File: config.mk
export PLATFORM = ihp-sg13g2
export DESIGN_NAME = if_id_fetch_stage_flat
export DESIGN_NICKNAME = d
export VERILOG_FILES = /design/src/rtl/if_id_fetch_stage_if.sv /design/src/rtl/if_id_fetch_stage.sv /design/src/flat_wrapper.sv
export SDC_FILE = /design/constraint.sdc
export NUM_CORES = 1
export LEC_CHECK = 0
export BUFFER_PORTS_ARGS = -buffer_cell sg13g2_buf_4
export CAP_MARGIN = 15
export CELL_PAD_IN_SITES_DETAIL_PLACEMENT = 0
export CELL_PAD_IN_SITES_GLOBAL_PLACEMENT = 1
export CORE_UTILIZATION = 38
export DETAILED_ROUTE_END_ITERATION = 8
export PLACE_DENSITY = 0.91
export SETUP_SLACK_MARGIN = 0.4
export SLEW_MARGIN = 0
export SYNTH_ARGS = -nofsm -noshare
export SYNTH_HDL_FRONTEND = slang
export SYNTH_SLANG_ARGS = --single-unit
File: constraint.sdc
create_clock -name clk -period 3.3 [get_ports clk]
set_input_delay 0.33 -clock clk [delete_from_list [all_inputs] [get_ports clk]]
set_output_delay 0.33 -clock clk [all_outputs]
set_load 0.03 [all_outputs]
File: src/rtl/if_id_fetch_stage_if.sv
// Purpose : bundles the fetch-stage control inputs, imem port and IF/ID outputs.
// Latency : none (wires only).
// Backpressure: the stall input freezes the stage; there is no ready/valid return path.
// Modports: master = the fetch stage, slave = the ID stage / imem / hazard unit side.
// Optional: IF_PERF_CNT_EN adds the perf_fetch / perf_bubble counter signals.
interface if_id_fetch_stage_if;
    logic        stall;
    logic [1:0]  pcsource;
    logic [31:0] bpc;
    logic [31:0] jpc;
    logic [31:0] imem_addr;
    logic [31:0] imem_rdata;
    logic [31:0] pc;
    logic [31:0] if_id_inst;
    logic [31:0] if_id_pc4;
    logic        if_id_valid;
    logic        halted;
`ifdef IF_PERF_CNT_EN
    logic [31:0] perf_fetch;
    logic [31:0] perf_bubble;
`endif

    modport master (
        input  stall, pcsource, bpc, jpc, imem_rdata,
        output imem_addr, pc, if_id_inst, if_id_pc4, if_id_valid, halted
`ifdef IF_PERF_CNT_EN
        , output perf_fetch, perf_bubble
`endif
    );

    modport slave (
        output stall, pcsource, bpc, jpc, imem_rdata,
        input  imem_addr, pc, if_id_inst, if_id_pc4, if_id_valid, halted
`ifdef IF_PERF_CNT_EN
        , input perf_fetch, perf_bubble
`endif
    );
endinterface

File: src/rtl/if_id_fetch_stage.sv
// Purpose : CPCPU4 instruction fetch (PC + next-PC select) and IF/ID pipeline register.
// Latency : instruction at pc=A appears on if_id_* one cycle later; redirects cost one bubble.
// Backpressure: stall holds PC and IF/ID; an illegal pcsource halts the stage until rst.
// Ports   : clk, rst (sync, active-high); fif (master) carries stall/pcsource/bpc/jpc,
//           imem_addr/imem_rdata, pc, if_id_inst/pc4/valid and halted.
// Optional: define IF_PERF_CNT_EN for perf_fetch / perf_bubble counters on the interface.
module if_id_fetch_stage #(
    parameter logic [31:0] RESET_PC = 32'h0000_0000,
    parameter logic [31:0] NOP_INST = 32'h0000_0000
) (
    input  logic                clk,
    input  logic                rst,
    if_id_fetch_stage_if.master fif
);

    typedef enum logic [1:0] {
        S_BOOT = 2'd0,
        S_RUN  = 2'd1,
        S_HALT = 2'd2
    } state_t;

    typedef enum logic [1:0] {
        A_HOLD  = 2'd0,
        A_FETCH = 2'd1,
        A_REDIR = 2'd2,
        A_HALT  = 2'd3
    } act_t;

    state_t      state;
    state_t      state_nxt;
    act_t        act;

    logic [31:0] pc_q;
    logic [31:0] inst_q;
    logic [31:0] pc4_q;
    logic        valid_q;
    logic        halted_q;

    logic [31:0] pc_plus4;
    logic        halt_req;
    logic        redir_req;
    logic [31:0] redir_tgt;

    // ID-side requests only count when the IF/ID slot holds a real instruction.
    assign pc_plus4  = pc_q + 32'd4;
    assign halt_req  = valid_q && (fif.pcsource == 2'b11) && !fif.stall;
    assign redir_req = valid_q && (fif.pcsource[1] ^ fif.pcsource[0]);
    assign redir_tgt = (fif.pcsource == 2'b01) ? (fif.bpc & ~32'h3) : (fif.jpc & ~32'h3);

    // State register
    always_ff @(posedge clk) begin
        if (rst) begin
            state <= S_BOOT;
        end else begin
            state <= state_nxt;
        end
    end

    // Next-state logic
    always_comb begin
        state_nxt = state;
        case (state)
            S_BOOT:  state_nxt = S_RUN;
            S_RUN:   if (halt_req) state_nxt = S_HALT;
            S_HALT:  state_nxt = S_HALT;
            default: state_nxt = S_BOOT;
        endcase
    end

    // Output decode: one datapath action per cycle, in priority order
    // halt > stall > redirect > sequential. BOOT always performs the first fetch.
    always_comb begin
        act = A_HOLD;
        case (state)
            S_BOOT: act = A_FETCH;
            S_RUN: begin
                if (halt_req)       act = A_HALT;
                else if (fif.stall) act = A_HOLD;
                else if (redir_req) act = A_REDIR;
                else                act = A_FETCH;
            end
            default: act = A_HOLD;
        endcase
    end

    // PC and IF/ID register. A bubble clears valid and loads NOP_INST; pc4 is
    // left as-is because it is meaningless without valid.
    always_ff @(posedge clk) begin
        if (rst) begin
            pc_q     <= RESET_PC;
            inst_q   <= NOP_INST;
            pc4_q    <= 32'd0;
            valid_q  <= 1'b0;
            halted_q <= 1'b0;
        end else begin
            case (act)
                A_FETCH: begin
                    pc_q    <= pc_plus4;
                    inst_q  <= fif.imem_rdata;
                    pc4_q   <= pc_plus4;
                    valid_q <= 1'b1;
                end
                A_REDIR: begin
                    pc_q    <= redir_tgt;
                    inst_q  <= NOP_INST;
                    valid_q <= 1'b0;
                end
                A_HALT: begin
                    inst_q   <= NOP_INST;
                    valid_q  <= 1'b0;
                    halted_q <= 1'b1;
                end
                default: begin
                end
            endcase
        end
    end

`ifdef IF_PERF_CNT_EN
    logic [31:0] perf_fetch_q;
    logic [31:0] perf_bubble_q;

    always_ff @(posedge clk) begin
        if (rst) begin
            perf_fetch_q  <= 32'd0;
            perf_bubble_q <= 32'd0;
        end else begin
            if (act == A_FETCH) begin
                perf_fetch_q <= perf_fetch_q + 32'd1;
            end
            if ((act == A_REDIR) || (act == A_HALT)) begin
                perf_bubble_q <= perf_bubble_q + 32'd1;
            end
        end
    end

    assign fif.perf_fetch  = perf_fetch_q;
    assign fif.perf_bubble = perf_bubble_q;
`endif

    assign fif.imem_addr   = pc_q;
    assign fif.pc          = pc_q;
    assign fif.if_id_inst  = inst_q;
    assign fif.if_id_pc4   = pc4_q;
    assign fif.if_id_valid = valid_q;
    assign fif.halted      = halted_q;

endmodule

File: src/flat_wrapper.sv
// flat-port wrapper written by rule: the top's interface ports become plain ports
module if_id_fetch_stage_flat 
#(
    parameter logic [31:0] RESET_PC = 32'h0000_0000,
    parameter logic [31:0] NOP_INST = 32'h0000_0000
)
  (clk, rst, fif_stall, fif_pcsource, fif_bpc, fif_jpc, fif_imem_rdata, fif_imem_addr, fif_pc, fif_if_id_inst, fif_if_id_pc4, fif_if_id_valid, fif_halted);
  if_id_fetch_stage_if fif_i ();
  input  logic clk;
  input  logic rst;
  input wire logic [$bits(fif_i.stall)-1:0] fif_stall;
  input wire logic [$bits(fif_i.pcsource)-1:0] fif_pcsource;
  input wire logic [$bits(fif_i.bpc)-1:0] fif_bpc;
  input wire logic [$bits(fif_i.jpc)-1:0] fif_jpc;
  input wire logic [$bits(fif_i.imem_rdata)-1:0] fif_imem_rdata;
  output wire logic [$bits(fif_i.imem_addr)-1:0] fif_imem_addr;
  output wire logic [$bits(fif_i.pc)-1:0] fif_pc;
  output wire logic [$bits(fif_i.if_id_inst)-1:0] fif_if_id_inst;
  output wire logic [$bits(fif_i.if_id_pc4)-1:0] fif_if_id_pc4;
  output wire logic [$bits(fif_i.if_id_valid)-1:0] fif_if_id_valid;
  output wire logic [$bits(fif_i.halted)-1:0] fif_halted;
  assign fif_i.stall = fif_stall;
  assign fif_i.pcsource = fif_pcsource;
  assign fif_i.bpc = fif_bpc;
  assign fif_i.jpc = fif_jpc;
  assign fif_i.imem_rdata = fif_imem_rdata;
  assign fif_imem_addr = fif_i.imem_addr;
  assign fif_pc = fif_i.pc;
  assign fif_if_id_inst = fif_i.if_id_inst;
  assign fif_if_id_pc4 = fif_i.if_id_pc4;
  assign fif_if_id_valid = fif_i.if_id_valid;
  assign fif_halted = fif_i.halted;
  if_id_fetch_stage #(.RESET_PC(RESET_PC), .NOP_INST(NOP_INST)) u_core (.clk(clk), .rst(rst), .fif(fif_i));
endmodule
# [Word-level counts from Yosys, hierarchy flattened]
# Index checks and enable logic that the tools add are counted.
[word_totals] reg_bits=100 output_inout_bits=130 wordCells=34
[op_classes] addsub=1 eq_ne=8 n_mux=10 bitwise_logic=1 reduce_logical=8
[op_table] cell="32-bit case mux with 2 select lines" count=2
[op_table] cell="32-bit by 3-bit adder with 32-bit output, second input constant" count=1
[op_table] cell="32-bit 2-to-1 mux" count=1
[op_table] cell="2-bit equality test, second input constant" count=4
[op_table] cell="2-bit 2-to-1 mux" count=4
[op_table] cell="2-bit by 1-bit equality test with 1-bit output, second input constant" count=3
[op_table] cell="2-bit case mux with 3 select lines" count=1
[op_table] cell="2-bit case mux with 2 select lines" count=1
[op_table] cell="2-bit nonzero test" count=2
[op_table] cell="1-bit logical AND" count=3
[op_table] cell="2-bit logical NOT" count=1
[op_table] cell="2-bit by 1-bit != test with 1-bit output, second input constant" count=1
[op_table] cell="1-bit case mux with 2 select lines" count=1
[op_table] cell="2-bit OR reduction" count=1
[op_table] cell="1-bit logical NOT" count=1
[op_table] cell="1-bit XOR" count=1

# [Logic depth before layout (Yosys ltp)]
# Gate-level depths: netlist (run 1).
[logic_depth] word_depth=9 ltp_mapped=10

# [Worst setup path after synthesis (run 1)]
# Ideal clock, no wire load.
[synth_timing] kind="register -> register" start="register u_core.pc_q[8], in the netlist u_core.fif.imem_addr[8]" end="register u_core.pc_q[28], in the netlist u_core.fif.imem_addr[28]" arrival_time_ns=1.173 t_required_ns=3.174 setup_slack_ns=2.001 path_stages_with_launch=9 synth_period_minus_slack_ns=1.299 cell_sequence="dfrbpq_1 > buf_8 > nand4_1 > buf_2 > nor2_2 > and4_2 > buf_8 > nand4_1 > a21oi_1"
[synth_via] elab_chain_len=2
[synth_rtl] element="start, declared" line_no="if_id_fetch_stage.sv:33" text="logic [31:0] pc_q;"
[synth_rtl] element="start signal, assigned" line_no="if_id_fetch_stage.sv:98" text="pc_q <= pc_plus4;"
[synth_rtl] element="start signal, assigned" line_no="if_id_fetch_stage.sv:104" text="pc_q <= redir_tgt;"
[synth_rtl] element="32-bit by 3-bit adder with 32-bit output" line_no="if_id_fetch_stage.sv:45" text="assign pc_plus4 = pc_q + 32'd4;"
[synth_rtl] element="32-bit case mux with 2 select lines" line_no="if_id_fetch_stage.sv:96" text="case (act)"
# Every way passes these cells.
# A chain may end at the register's enable or synchronous reset.

# [Final worst setup path (run 1)]
[layout_timing] start="register u_core.state[1]" end="register u_core.pc4_q[6], in the netlist u_core.fif.if_id_pc4[6]"
[layout_via] elab_chain_len=3
[layout_rtl] element="start, declared" line_no="if_id_fetch_stage.sv:29" text="state_t state;"
[layout_rtl] element="start signal, assigned" line_no="if_id_fetch_stage.sv:55" text="state <= state_nxt;"
[layout_rtl] element="2-bit by 1-bit equality test with 1-bit output / 2-bit logical NOT (equally long branches)" line_no="if_id_fetch_stage.sv:74" text="case (state)"
[layout_rtl] element="2-bit case mux with 2 select lines (*)" line_no="if_id_fetch_stage.sv:74"
[layout_rtl] element="2-bit by 1-bit equality test with 1-bit output (*)" line_no="if_id_fetch_stage.sv:96"
[layout_rtl] element="end signal, assigned" line_no="if_id_fetch_stage.sv:100" text="pc4_q <= pc_plus4;"
[layout_rtl] element="end, declared" line_no="if_id_fetch_stage.sv:35" text="logic [31:0] pc4_q;"
# Every way passes the cells marked *; elsewhere a longest branch is shown, timed or not.

==> results of run 1 <==
sequential cells by signal, indices dropped and copies added (netlist names):
| register | cells |
|---|---|
| u_core.fif.if_id_pc4 | 30 |
| u_core.fif.if_id_inst | 32 |
| u_core.state | 2 |
| u_core.fif.if_id_valid | 1 |
| u_core.fif.imem_addr | 30 |
| u_core.fif.halted | 1 |
routing by layer:
metal	track usage, %	wire [microns]
Metal3	14.9	12600
Metal2	20.2	13100
Metal4	0	442
Metal5	0	0
through the flow:
step           utilization [%]  setup WS [ns]  hold WS (ns)  cells  power (mW)
6_report                  54.0           1.31         0.209    937        3.20
3_5_place_dp              51.1           1.15         0.282    920        2.15
2_1_floorplan                -           2.00         0.353    737        1.95
5_1_grt                   54.0           1.14         0.181    937        3.30
4_1_cts                   54.0           1.33         0.183    937        3.22
3_3_place_gp              51.1           1.22         0.289    920        2.14
power groups by stage:
stage	sequential [mW]	combinational [mW]	clock (mW)
after global routing	1.70	0.473	1.13
after CTS	1.69	0.441	1.09
final	1.69	0.438	1.07
after floorplan	1.75	0.199	0
after global placement	1.71	0.435	0
after detailed placement	1.71	0.439	0
how the worst min path moves through the flow:
stage                                                        end                      startpoint  slack [ns]  cells past startpoint
after floorplan                   u_core.fif.halted$_SDFFE_PP0P_  u_core.fif.halted$_SDFFE_PP0P_        0.35                      2
after global placement            u_core.fif.halted$_SDFFE_PP0P_  u_core.fif.halted$_SDFFE_PP0P_        0.29                      2
after detailed placement          u_core.fif.halted$_SDFFE_PP0P_  u_core.fif.halted$_SDFFE_PP0P_        0.28                      2
after CTS                 u_core.fif.if_id_inst[12]$_SDFFE_PP0P_              fif_imem_rdata[12]        0.18                      3
after global routing      u_core.fif.if_id_inst[10]$_SDFFE_PP0P_              fif_imem_rdata[10]        0.18                      3
final                     u_core.fif.if_id_inst[19]$_SDFFE_PP0P_              fif_imem_rdata[19]        0.21                      3
synthesized netlist by cell type (all sizes together):
cell type	instances
a21o	7
tielo	1
a22oi	53
buf	99
tiehi	1
nand3b	3
a21oi	62
xor2	6
nor4	11
nor3	15
or2	4
o21ai	40
nor2	69
and4	3
or4	2
inv	8
xnor2	15
nand2	35
dfrbpq	96
and3	3
and2	16
nand4	13
nand2b	8
nor2b	2
a221oi	1
mux2	37
or3	1
nand3	26
area by class of cell:
class | instances | area, sq um | area share, %
Clock buffer | 17 | 749 | 5.22
Inverter | 8 | 43.5 | 0.303
Multi-Input combinational cell | 432 | 4480 | 31.2
Timing Repair Buffer | 282 | 3640 | 25.4
Tie cell | 102 | 740 | 5.16
Sequential cell | 96 | 4700 | 32.8
layout by cell type, fill, tap and decap left out, types with 26 or more instances in the layout:
cell type / instances
nor2_1: 66
mux2_1: 37
nand3_1: 26
buf_4: 220
dfrbpq_1: 96
nand2_1: 33
tiehi: 96
o21ai_1: 40
a22oi_1: 53
a21oi_1: 62
buf_1: 62
cell families (layout without fill, tap and decap cells):
group | Yosys count | count (layout) | synth area share [%]
flip-flops | 96 | 96 | 45.8
multiplexers | 37 | 37 | 6.54
buffers and inverters | 107 | 307 | 10.5
AO/OA/AOI/OAI | 163 | 163 | 15.6
XOR/XNOR | 21 | 21 | 2.97
AND/OR/NAND/NOR | 211 | 211 | 18.5
other | 2 | 102 | 0.141
critical path, delay by kind of cell, from the launching register on:
kind	cells	cell delay (ns)
DFF	1	0.24
buffers and inverters	5	0.92
AOI/OAI and AO/OA	4	0.71
==> flow_summary.ini, run 1 <==
[power_and_ir_drop]
powerDensity_nw_per_um2 = 223
vdd_drop_max_uv = 4800
power_frac_comb_pct = 13.7
pwr-share-clk_pct = 33.4
switchingPower_mw = 0.620
seqPwrFrac_pct = 52.9
sw_frac_of_total_pct = 19.4
internal_power_mw = 2.58
p_leak_nw = 867

[status]
violations = fanout limit
outcome = finished with violations

[logic_synthesis]
yosysUniqueCellTypes = 38
yosysTopAreaCell = dfrbpq_1
synth.area.top_cells = dfrbpq_1 (46%), mux2_1 (6.5%), a22oi_1 (5.6%)
synth-seq-cells = 96
syn_inst = 637
ys_warn_count = 1
synth.avg_cell_area_sq_um = 16.1
synth-seq-area-share_pct = 45.8
syn_area_sq_um = 10300
yosys.area.top_type_share_pct = 45.8

[clocking]
postCtsSetupRepairBufs = 0
htreeDepth = 4
clkTransAtPathRegs_ns = 0.03
clk_latency_ns = 0.30
cts_max_path_buffers = 2
cts_resized = 0
cts_root_buffer = buf_8
ctsHoldBuffers = 0
cts.sinks = 96
cts_tree = done
cts_buffers = 17

[place]
io_buffers = 220
dp_hpwl_microns = 21700
place_congestion = 0.576
placed_area_sq_um = 13600

[sta]
rsz0062_at_grt = no
drv_slew = 0
relSlewSlack_pct = 78.4
final-hold-violation-count = 0
finalSetupViolations = 0
worst_pin_slew_ns = 0.541
setup_tns_ns = 0
skew_ns = 0.00526
fin_crit_sh_pct = 60.4
min_period_ns = 1.99
drv_fanout = 1
fmax_mhz = 502

[global_route]
grt.overflow.total = 0
first_global_vias = 5406
antenna_found_initial = 0
grt_start_max_net_pins = 17
grt_first_pass_wirelength_microns = 38600
grt_use_total_pct = 8.65

[floorplan]
die_h_microns = 199
tap_cells = 0
start_util_pct = 38.6
ios = 231
rows = 43
die-width_microns = 199
coreArea_sq_um = 26600
die-area_sq_um = 39800

[worst_setup_path]
cp-start-kind = flip-flop
path_cells = a21o_1, a21oi_1, buf_1, buf_1, buf_1, buf_1, buf_1, o21ai_1, a21oi_1
r2r_start = u_core.state[1]$_SDFFE_PP0P_
critPathMostFrequentCell = buf_1
endpoint = u_core.fif.if_id_pc4[6]$_SDFFE_PP0P_
worstSetupPathType = reg -> reg
reg2reg_setup_slack_ns = 1.31
max_stage_delay_ns = 0.34
crit_path_max_fanout = 8
cp.required_ns = 3.48
cp-startpoint = u_core.state[1]$_SDFFE_PP0P_
critPathSlowestCell = a21oi_1
worstReg2RegEnd = u_core.fif.if_id_pc4[6]$_SDFFE_PP0P_
cp-end-kind = flip-flop
arrival_ns = 2.17
r2r.worst_path.cells = 9

[detailed_routing]
post_drt_wl_per_cell_microns = 27.9
postRouteWirelength_microns = 26200
drtIter0Drc = 208
drc_errors = 0
drtPass1Iterations = 4
ant_nets = 0
vias = 5167
routed_via_density = 5.51

[layout]
diodes = 0
drive_gt1_share_pct = 26.6
area_growth_pct = 39.8
design_area_sq_um = 14400
final_nets = 1040
fill_cells = 1502

[worst_hold_path]
hold_path.class = in -> reg

[flow_run]
cap_violations = 0
(Power assumes the default switching activity.)
==> inputs of run 2 (changes only) <==
Clock period 3.3 ns to 2 ns, I/O delays scaled along.
==> run 2 against run 1 <==
- the flow still finishes with violations (fanout limit)
- clock-buffer cell count stayed put
- worst setup slack worse by 0.79 ns
- first-iteration DRC count is 1.4% higher
- sequential share of layout area is 0.55 points lower
- critical path type unchanged
- largest cell class unchanged
==> flow_summary.ini, run 2 (synthesis results as in run 1) <==
[status]
outcome = finished with violations
violations = fanout limit

[power_and_ir_drop]
p_leak_nw = 853
seqPwrFrac_pct = 52.6
powerDensity_nw_per_um2 = 363
pwr-share-clk_pct = 33.4
total_power_mw = 5.30
sw_frac_of_total_pct = 19.4
vdd_drop_max_uv = 23300
internal_power_mw = 4.27
power_frac_comb_pct = 14.0
switchingPower_mw = 1.03

[worst_setup_path]
critPathSlowestCell = dfrbpq_1
r2r.worst_path.cells = 7
cp-start-kind = flip-flop
worstSetupPathType = reg -> reg
cp.required_ns = 2.17
crit_path_max_fanout = 8
cp-startpoint = u_core.fif.imem_addr[9]$_SDFFE_PP0P_
r2r_start = u_core.fif.imem_addr[9]$_SDFFE_PP0P_
path_cells = nand4_1, buf_1, nor3_1, and4_2, buf_1, a21o_1, nand3_1
critPathMostFrequentCell = buf_1
max_stage_delay_ns = 0.28
arrival_ns = 1.66
cp-end-kind = flip-flop

[layout]
largest_reg_flops = 32
register_area_sq_um = 4700
layout_common_cells = buf_4 (223), dfrbpq_1 (96), tiehi (96), buf_1 (80), nor2_1 (66)
diodes = 0
area_growth_pct = 42.2
drive_gt1_share_pct = 26.9
fill_cells = 1517
final_nets = 1065
final_util_pct = 54.9
final_common_cell = buf_4
multi_input_area_sq_um = 4490

[sta]
finalSetupViolations = 0
setup_tns_ns = 0
drv_slew = 0
skew_ns = 0.00488
fmax_mhz = 672
rsz0062_at_grt = yes
fin_crit_sh_pct = 74.4
relSlewSlack_pct = 83.8
drv_fanout = 1
final-hold-violation-count = 0
worst_pin_slew_ns = 0.406
min_period_ns = 1.49

[floorplan]
coreArea_sq_um = 26600
start_util_pct = 38.6
ios = 231
tap_cells = 0
rows = 43
die-width_microns = 199
die_h_microns = 199
die-area_sq_um = 39800

[detailed_routing]
vias = 5189
drc_errors = 0
postRouteWirelength_microns = 26100
post_drt_wl_per_cell_microns = 27.2
routed_via_density = 5.39
drtIter0Drc = 211
ant_nets = 0
drtPass1Iterations = 4

[global_route]
grt.overflow.total = 0
grt_first_pass_wirelength_microns = 38500
first_global_vias = 5365
antenna_found_initial = 0
grt_use_total_pct = 8.62
grt_start_max_net_pins = 17

[place]
dp_hpwl_microns = 21800
io_buffers = 220
place_congestion = 0.577

[clocking]
cts_buffers = 17
htreeDepth = 4
clk_latency_ns = 0.30
cts.sinks = 96
clkTransAtPathRegs_ns = 0.03
cts_max_path_buffers = 2
cts_root_buffer = buf_8
cts_tree = done

[worst_hold_path]
hold_start = fif_imem_rdata[16]
min_path_cells = 3
hold_path.class = in -> reg

[flow_run]
cap_violations = 0
-- run 2: cell count changes in the layout (fill, tap and decap cells not counted), sizes merged --
cell,change
buf,+25
-- run 2: worst paths after layout --
check / endpoint / slack [ns]
worst min register to register: u_core.fif.halted$_SDFFE_PP0P_ / 0.30
worst min-delay path: u_core.fif.if_id_inst[16]$_SDFFE_PP0P_ / 0.08
worst max register to register: u_core.fif.imem_addr[27]$_SDFFE_PP0P_ / 0.51
worst max-delay path: u_core.fif.imem_addr[27]$_SDFFE_PP0P_ / 0.51
-- run 2: critical path, delay by kind of cell (launching register included) --
kind            cells  cell delay (ns)
compound gates      1             0.13
buf+inv             2             0.35
flops               1             0.28
simple gates        4             0.60
-- run 2: timing repair --
| action | 4_1_cts | 5_1_grt |
|---|---|---|
| gates resized for setup | 0 | 4 |
| hold buffers | 0 | 0 |
| endpoints found under the hold margin | 0 | 0 |
| pin swaps | 1 | 2 |
| setup endpoints to repair | 1 | 38 |
| setup buffers | 2 | 4 |
-- run 2: layer usage --
layer | up-vias | wire (microns) | track usage, %
Metal4 | 0 | 204 | 0
Metal3 | 54 | 12800 | 15.1
Metal2 | 2305 | 13100 | 19.8
Metal5 | - | 0 | 0
Metal1 | 2830 | - | -
-- run 2: power groups by stage --
stage          combinational [mW]  sequential [mW]  clock, mW
2_1_floorplan               0.329             2.89          0
3_3_place_gp                0.734             2.81          0
3_5_place_dp                0.742             2.81          0
4_1_cts                     0.745             2.79       1.79
5_1_grt                     0.804             2.80       1.86
6_report                    0.742             2.79       1.77
-- run 2: per-stage QoR --
| stage | instances | hold WS, ns | setup WS [ns] | instance area (sq um) |
|---|---|---|---|---|
| finish | 962 | 0.0800 | 0.512 | 14600 |
| detailed placement | 939 | 0.284 | 0.391 | 13800 |
| floorplan | 737 | 0.314 | 0.701 | 11000 |
| global route | 962 | 0.0521 | 0.385 | 14600 |
| CTS | 958 | 0.0600 | 0.412 | 14500 |
| global placement | 939 | 0.290 | 0.428 | 13800 |
-- run 2: layout make-up --
class,count,share of cell area (%)
Clock buffer,17,5.13
Inverter,8,0.298
Multi-Input combinational cell,432,30.8
Sequential cell,96,32.2
Tie cell,102,5.07
Timing Repair Buffer,307,26.5
==> inputs of run 3 (changes only) <==
Clock period 2 ns to 1.6 ns, I/O delays scaled along.
==> run 3 against run 2 <==
- the run still ends with fanout limit unresolved
- cell area rose by 7.1%
- sequential share of layout area shrank 1.9 points
- sequential cell count stayed put
- worst hold slack got worse by 0.042 ns
- maximum frequency is 19% higher
- die area unchanged
- non-clock buffer count up 65
- final cell count up 8.3%
- global-route usage rose by 0.60 points
- wire length grew 7.9%
- clock power increased by 33%
- critical path depth rose by 1
- critical endpoint is now u_core.fif.imem_addr[16]$_SDFFE_PP0P_
- largest power group unchanged
==> flow_summary.ini, run 3 (synthesis results as in run 1) <==
[status]
outcome = finished with violations
violations = fanout limit

[detailed_routing]
wl_metal2_microns = 14400
routed_via_density = 5.41
wl_metal4_microns = 809
ant_nets = 0
drc_errors = 0
post_drt_wl_per_cell_microns = 27.1
vias = 5633
drtIter0Drc = 287
drtPass1Iterations = 5
postRouteWirelength_microns = 28200
metal3_length_microns = 13000

[clocking]
cts_max_path_buffers = 2
clk_latency_ns = 0.30
ctsHoldBuffers = 0
clkTransAtPathRegs_ns = 0.03
cts_tree = done
cts_root_buffer = buf_8
cts_buffers = 17
htreeDepth = 4
cts.sinks = 96

[layout]
diodes = 0
area_growth_pct = 52.3
final_nets = 1130
drive_gt1_share_pct = 33.9
final_common_cell = buf_4
layout_common_cells = buf_4 (230), buf_1 (108), tiehi (96), dfrbpq_1 (72), nor2_1 (62)
final_util_pct = 58.8
largest_reg_flops = 32

[sta]
worst_pin_slew_ns = 0.419
fmax_mhz = 797
fin_crit_sh_pct = 78.4
min_period_ns = 1.25
finalSetupViolations = 0
relSlewSlack_pct = 83.3
drv_fanout = 1
rsz0062_at_grt = yes
skew_ns = 0.00325
drv_slew = 0
setup_tns_ns = 0
final-hold-violation-count = 0

[floorplan]
die-area_sq_um = 39800
die_h_microns = 199
tap_cells = 0
rows = 43
ios = 231
die-width_microns = 199
coreArea_sq_um = 26600
start_util_pct = 38.6

[global_route]
first_global_vias = 5774
grt_start_max_net_pins = 17
grt_use_total_pct = 9.23
antenna_found_initial = 0
grt_first_pass_wirelength_microns = 41500
grt.overflow.total = 0

[flow_run]
cap_violations = 0

[worst_setup_path]
cp-start-kind = flip-flop
critPathSlowestCell = dfrbpq_2
max_stage_delay_ns = 0.19
path_cells = nand4_1, buf_4, buf_8, or3_1, buf_1, nor4_1, xnor2_1, a21oi_1
worstSetupPathType = reg -> reg
cp-end-kind = flip-flop
cp.required_ns = 1.78
crit_path_max_fanout = 5
crit_family = simple AND/OR/NAND/NOR gates
arrival_ns = 1.43
worst-path-buf-inv = 3

[place]
place_congestion = 0.578
dp_hpwl_microns = 21800
io_buffers = 220

[power_and_ir_drop]
p_leak_nw = 807
powerDensity_nw_per_um2 = 440
vdd_drop_max_uv = 8670

[worst_hold_path]
hold_path.class = in -> reg
==> run 3: cell count changes in the layout (fill, tap and decap cells not counted), moves of 4 or more <==
cell and change:
nor2_1 -4, a21oi_2 +4, a21oi_1 -4, dfrbpq_1 -24, buf_2 +33, dfrbpq_2 +24
nor2_2 +4, buf_4 +7, buf_8 +12, nor4_2 +4, buf_1 +28, nor4_1 -4
==> run 3: cell type report <==
type / count / area [sq um]
Clock buffer: 32 / 858
Fill cell: 1460 / 11000
Inverter: 8 / 43.5
Multi-Input combinational cell: 432 / 4600
Sequential cell: 96 / 4750
Tie cell: 102 / 740
Timing Repair Buffer: 372 / 4650
==> run 3: per-layer routing <==
layer   GRT usage [%]  up-vias  part of all wire, %
Metal5              0        -                0.060
Metal4         0.0446        5                  2.9
Metal3           15.4      139                   46
Metal2           22.1     2510                   51
Metal1              -     2979                    -
==> run 3: worst paths after layout <==
| check | from | endpoint | slack, ns | cells past startpoint |
|---|---|---|---|---|
| max | u_core.fif.imem_addr[9]$_SDFFE_PP0P_ | u_core.fif.imem_addr[16]$_SDFFE_PP0P_ | 0.35 | 8 |
| min | rst | u_core.fif.imem_addr[23]$_SDFFE_PP0P_ | 0.04 | 2 |
| max reg2reg | u_core.fif.imem_addr[9]$_SDFFE_PP0P_ | u_core.fif.imem_addr[16]$_SDFFE_PP0P_ | 0.35 | 8 |
| min reg2reg | u_core.fif.halted$_SDFFE_PP0P_ | u_core.fif.halted$_SDFFE_PP0P_ | 0.29 | 2 |
==> run 3: repair_timing <==
action | CTS | global route
resized for setup | 44 | 47
setup buffers | 43 | 28
pin swaps | 19 | 25
endpoints found under the setup margin | 87 | 86
==> run 3: metrics by stage <==
step / hold WS (ns) / instance area, sq um / std cells / setup WS (ns) / total power, mW
detailed placement: 0.295 / 13800 / 939 / 0.161 / 4.45
finish: 0.0382 / 15600 / 1042 / 0.345 / 6.88
CTS: 0.0132 / 15200 / 1014 / 0.385 / 6.88
floorplan: 0.274 / 11000 / 737 / 0.396 / 4.03
global placement: 0.288 / 13800 / 939 / 0.155 / 4.44
global route: 0.0191 / 15600 / 1042 / 0.260 / 7.12
==> run 3: power by group <==
group          internal, mW  switching, mW  total (mW)
Clock                  1.60          0.762        2.36
Sequential             3.43         0.0629        3.49
Combinational         0.492          0.536        1.03
Total                  5.52           1.36        6.88
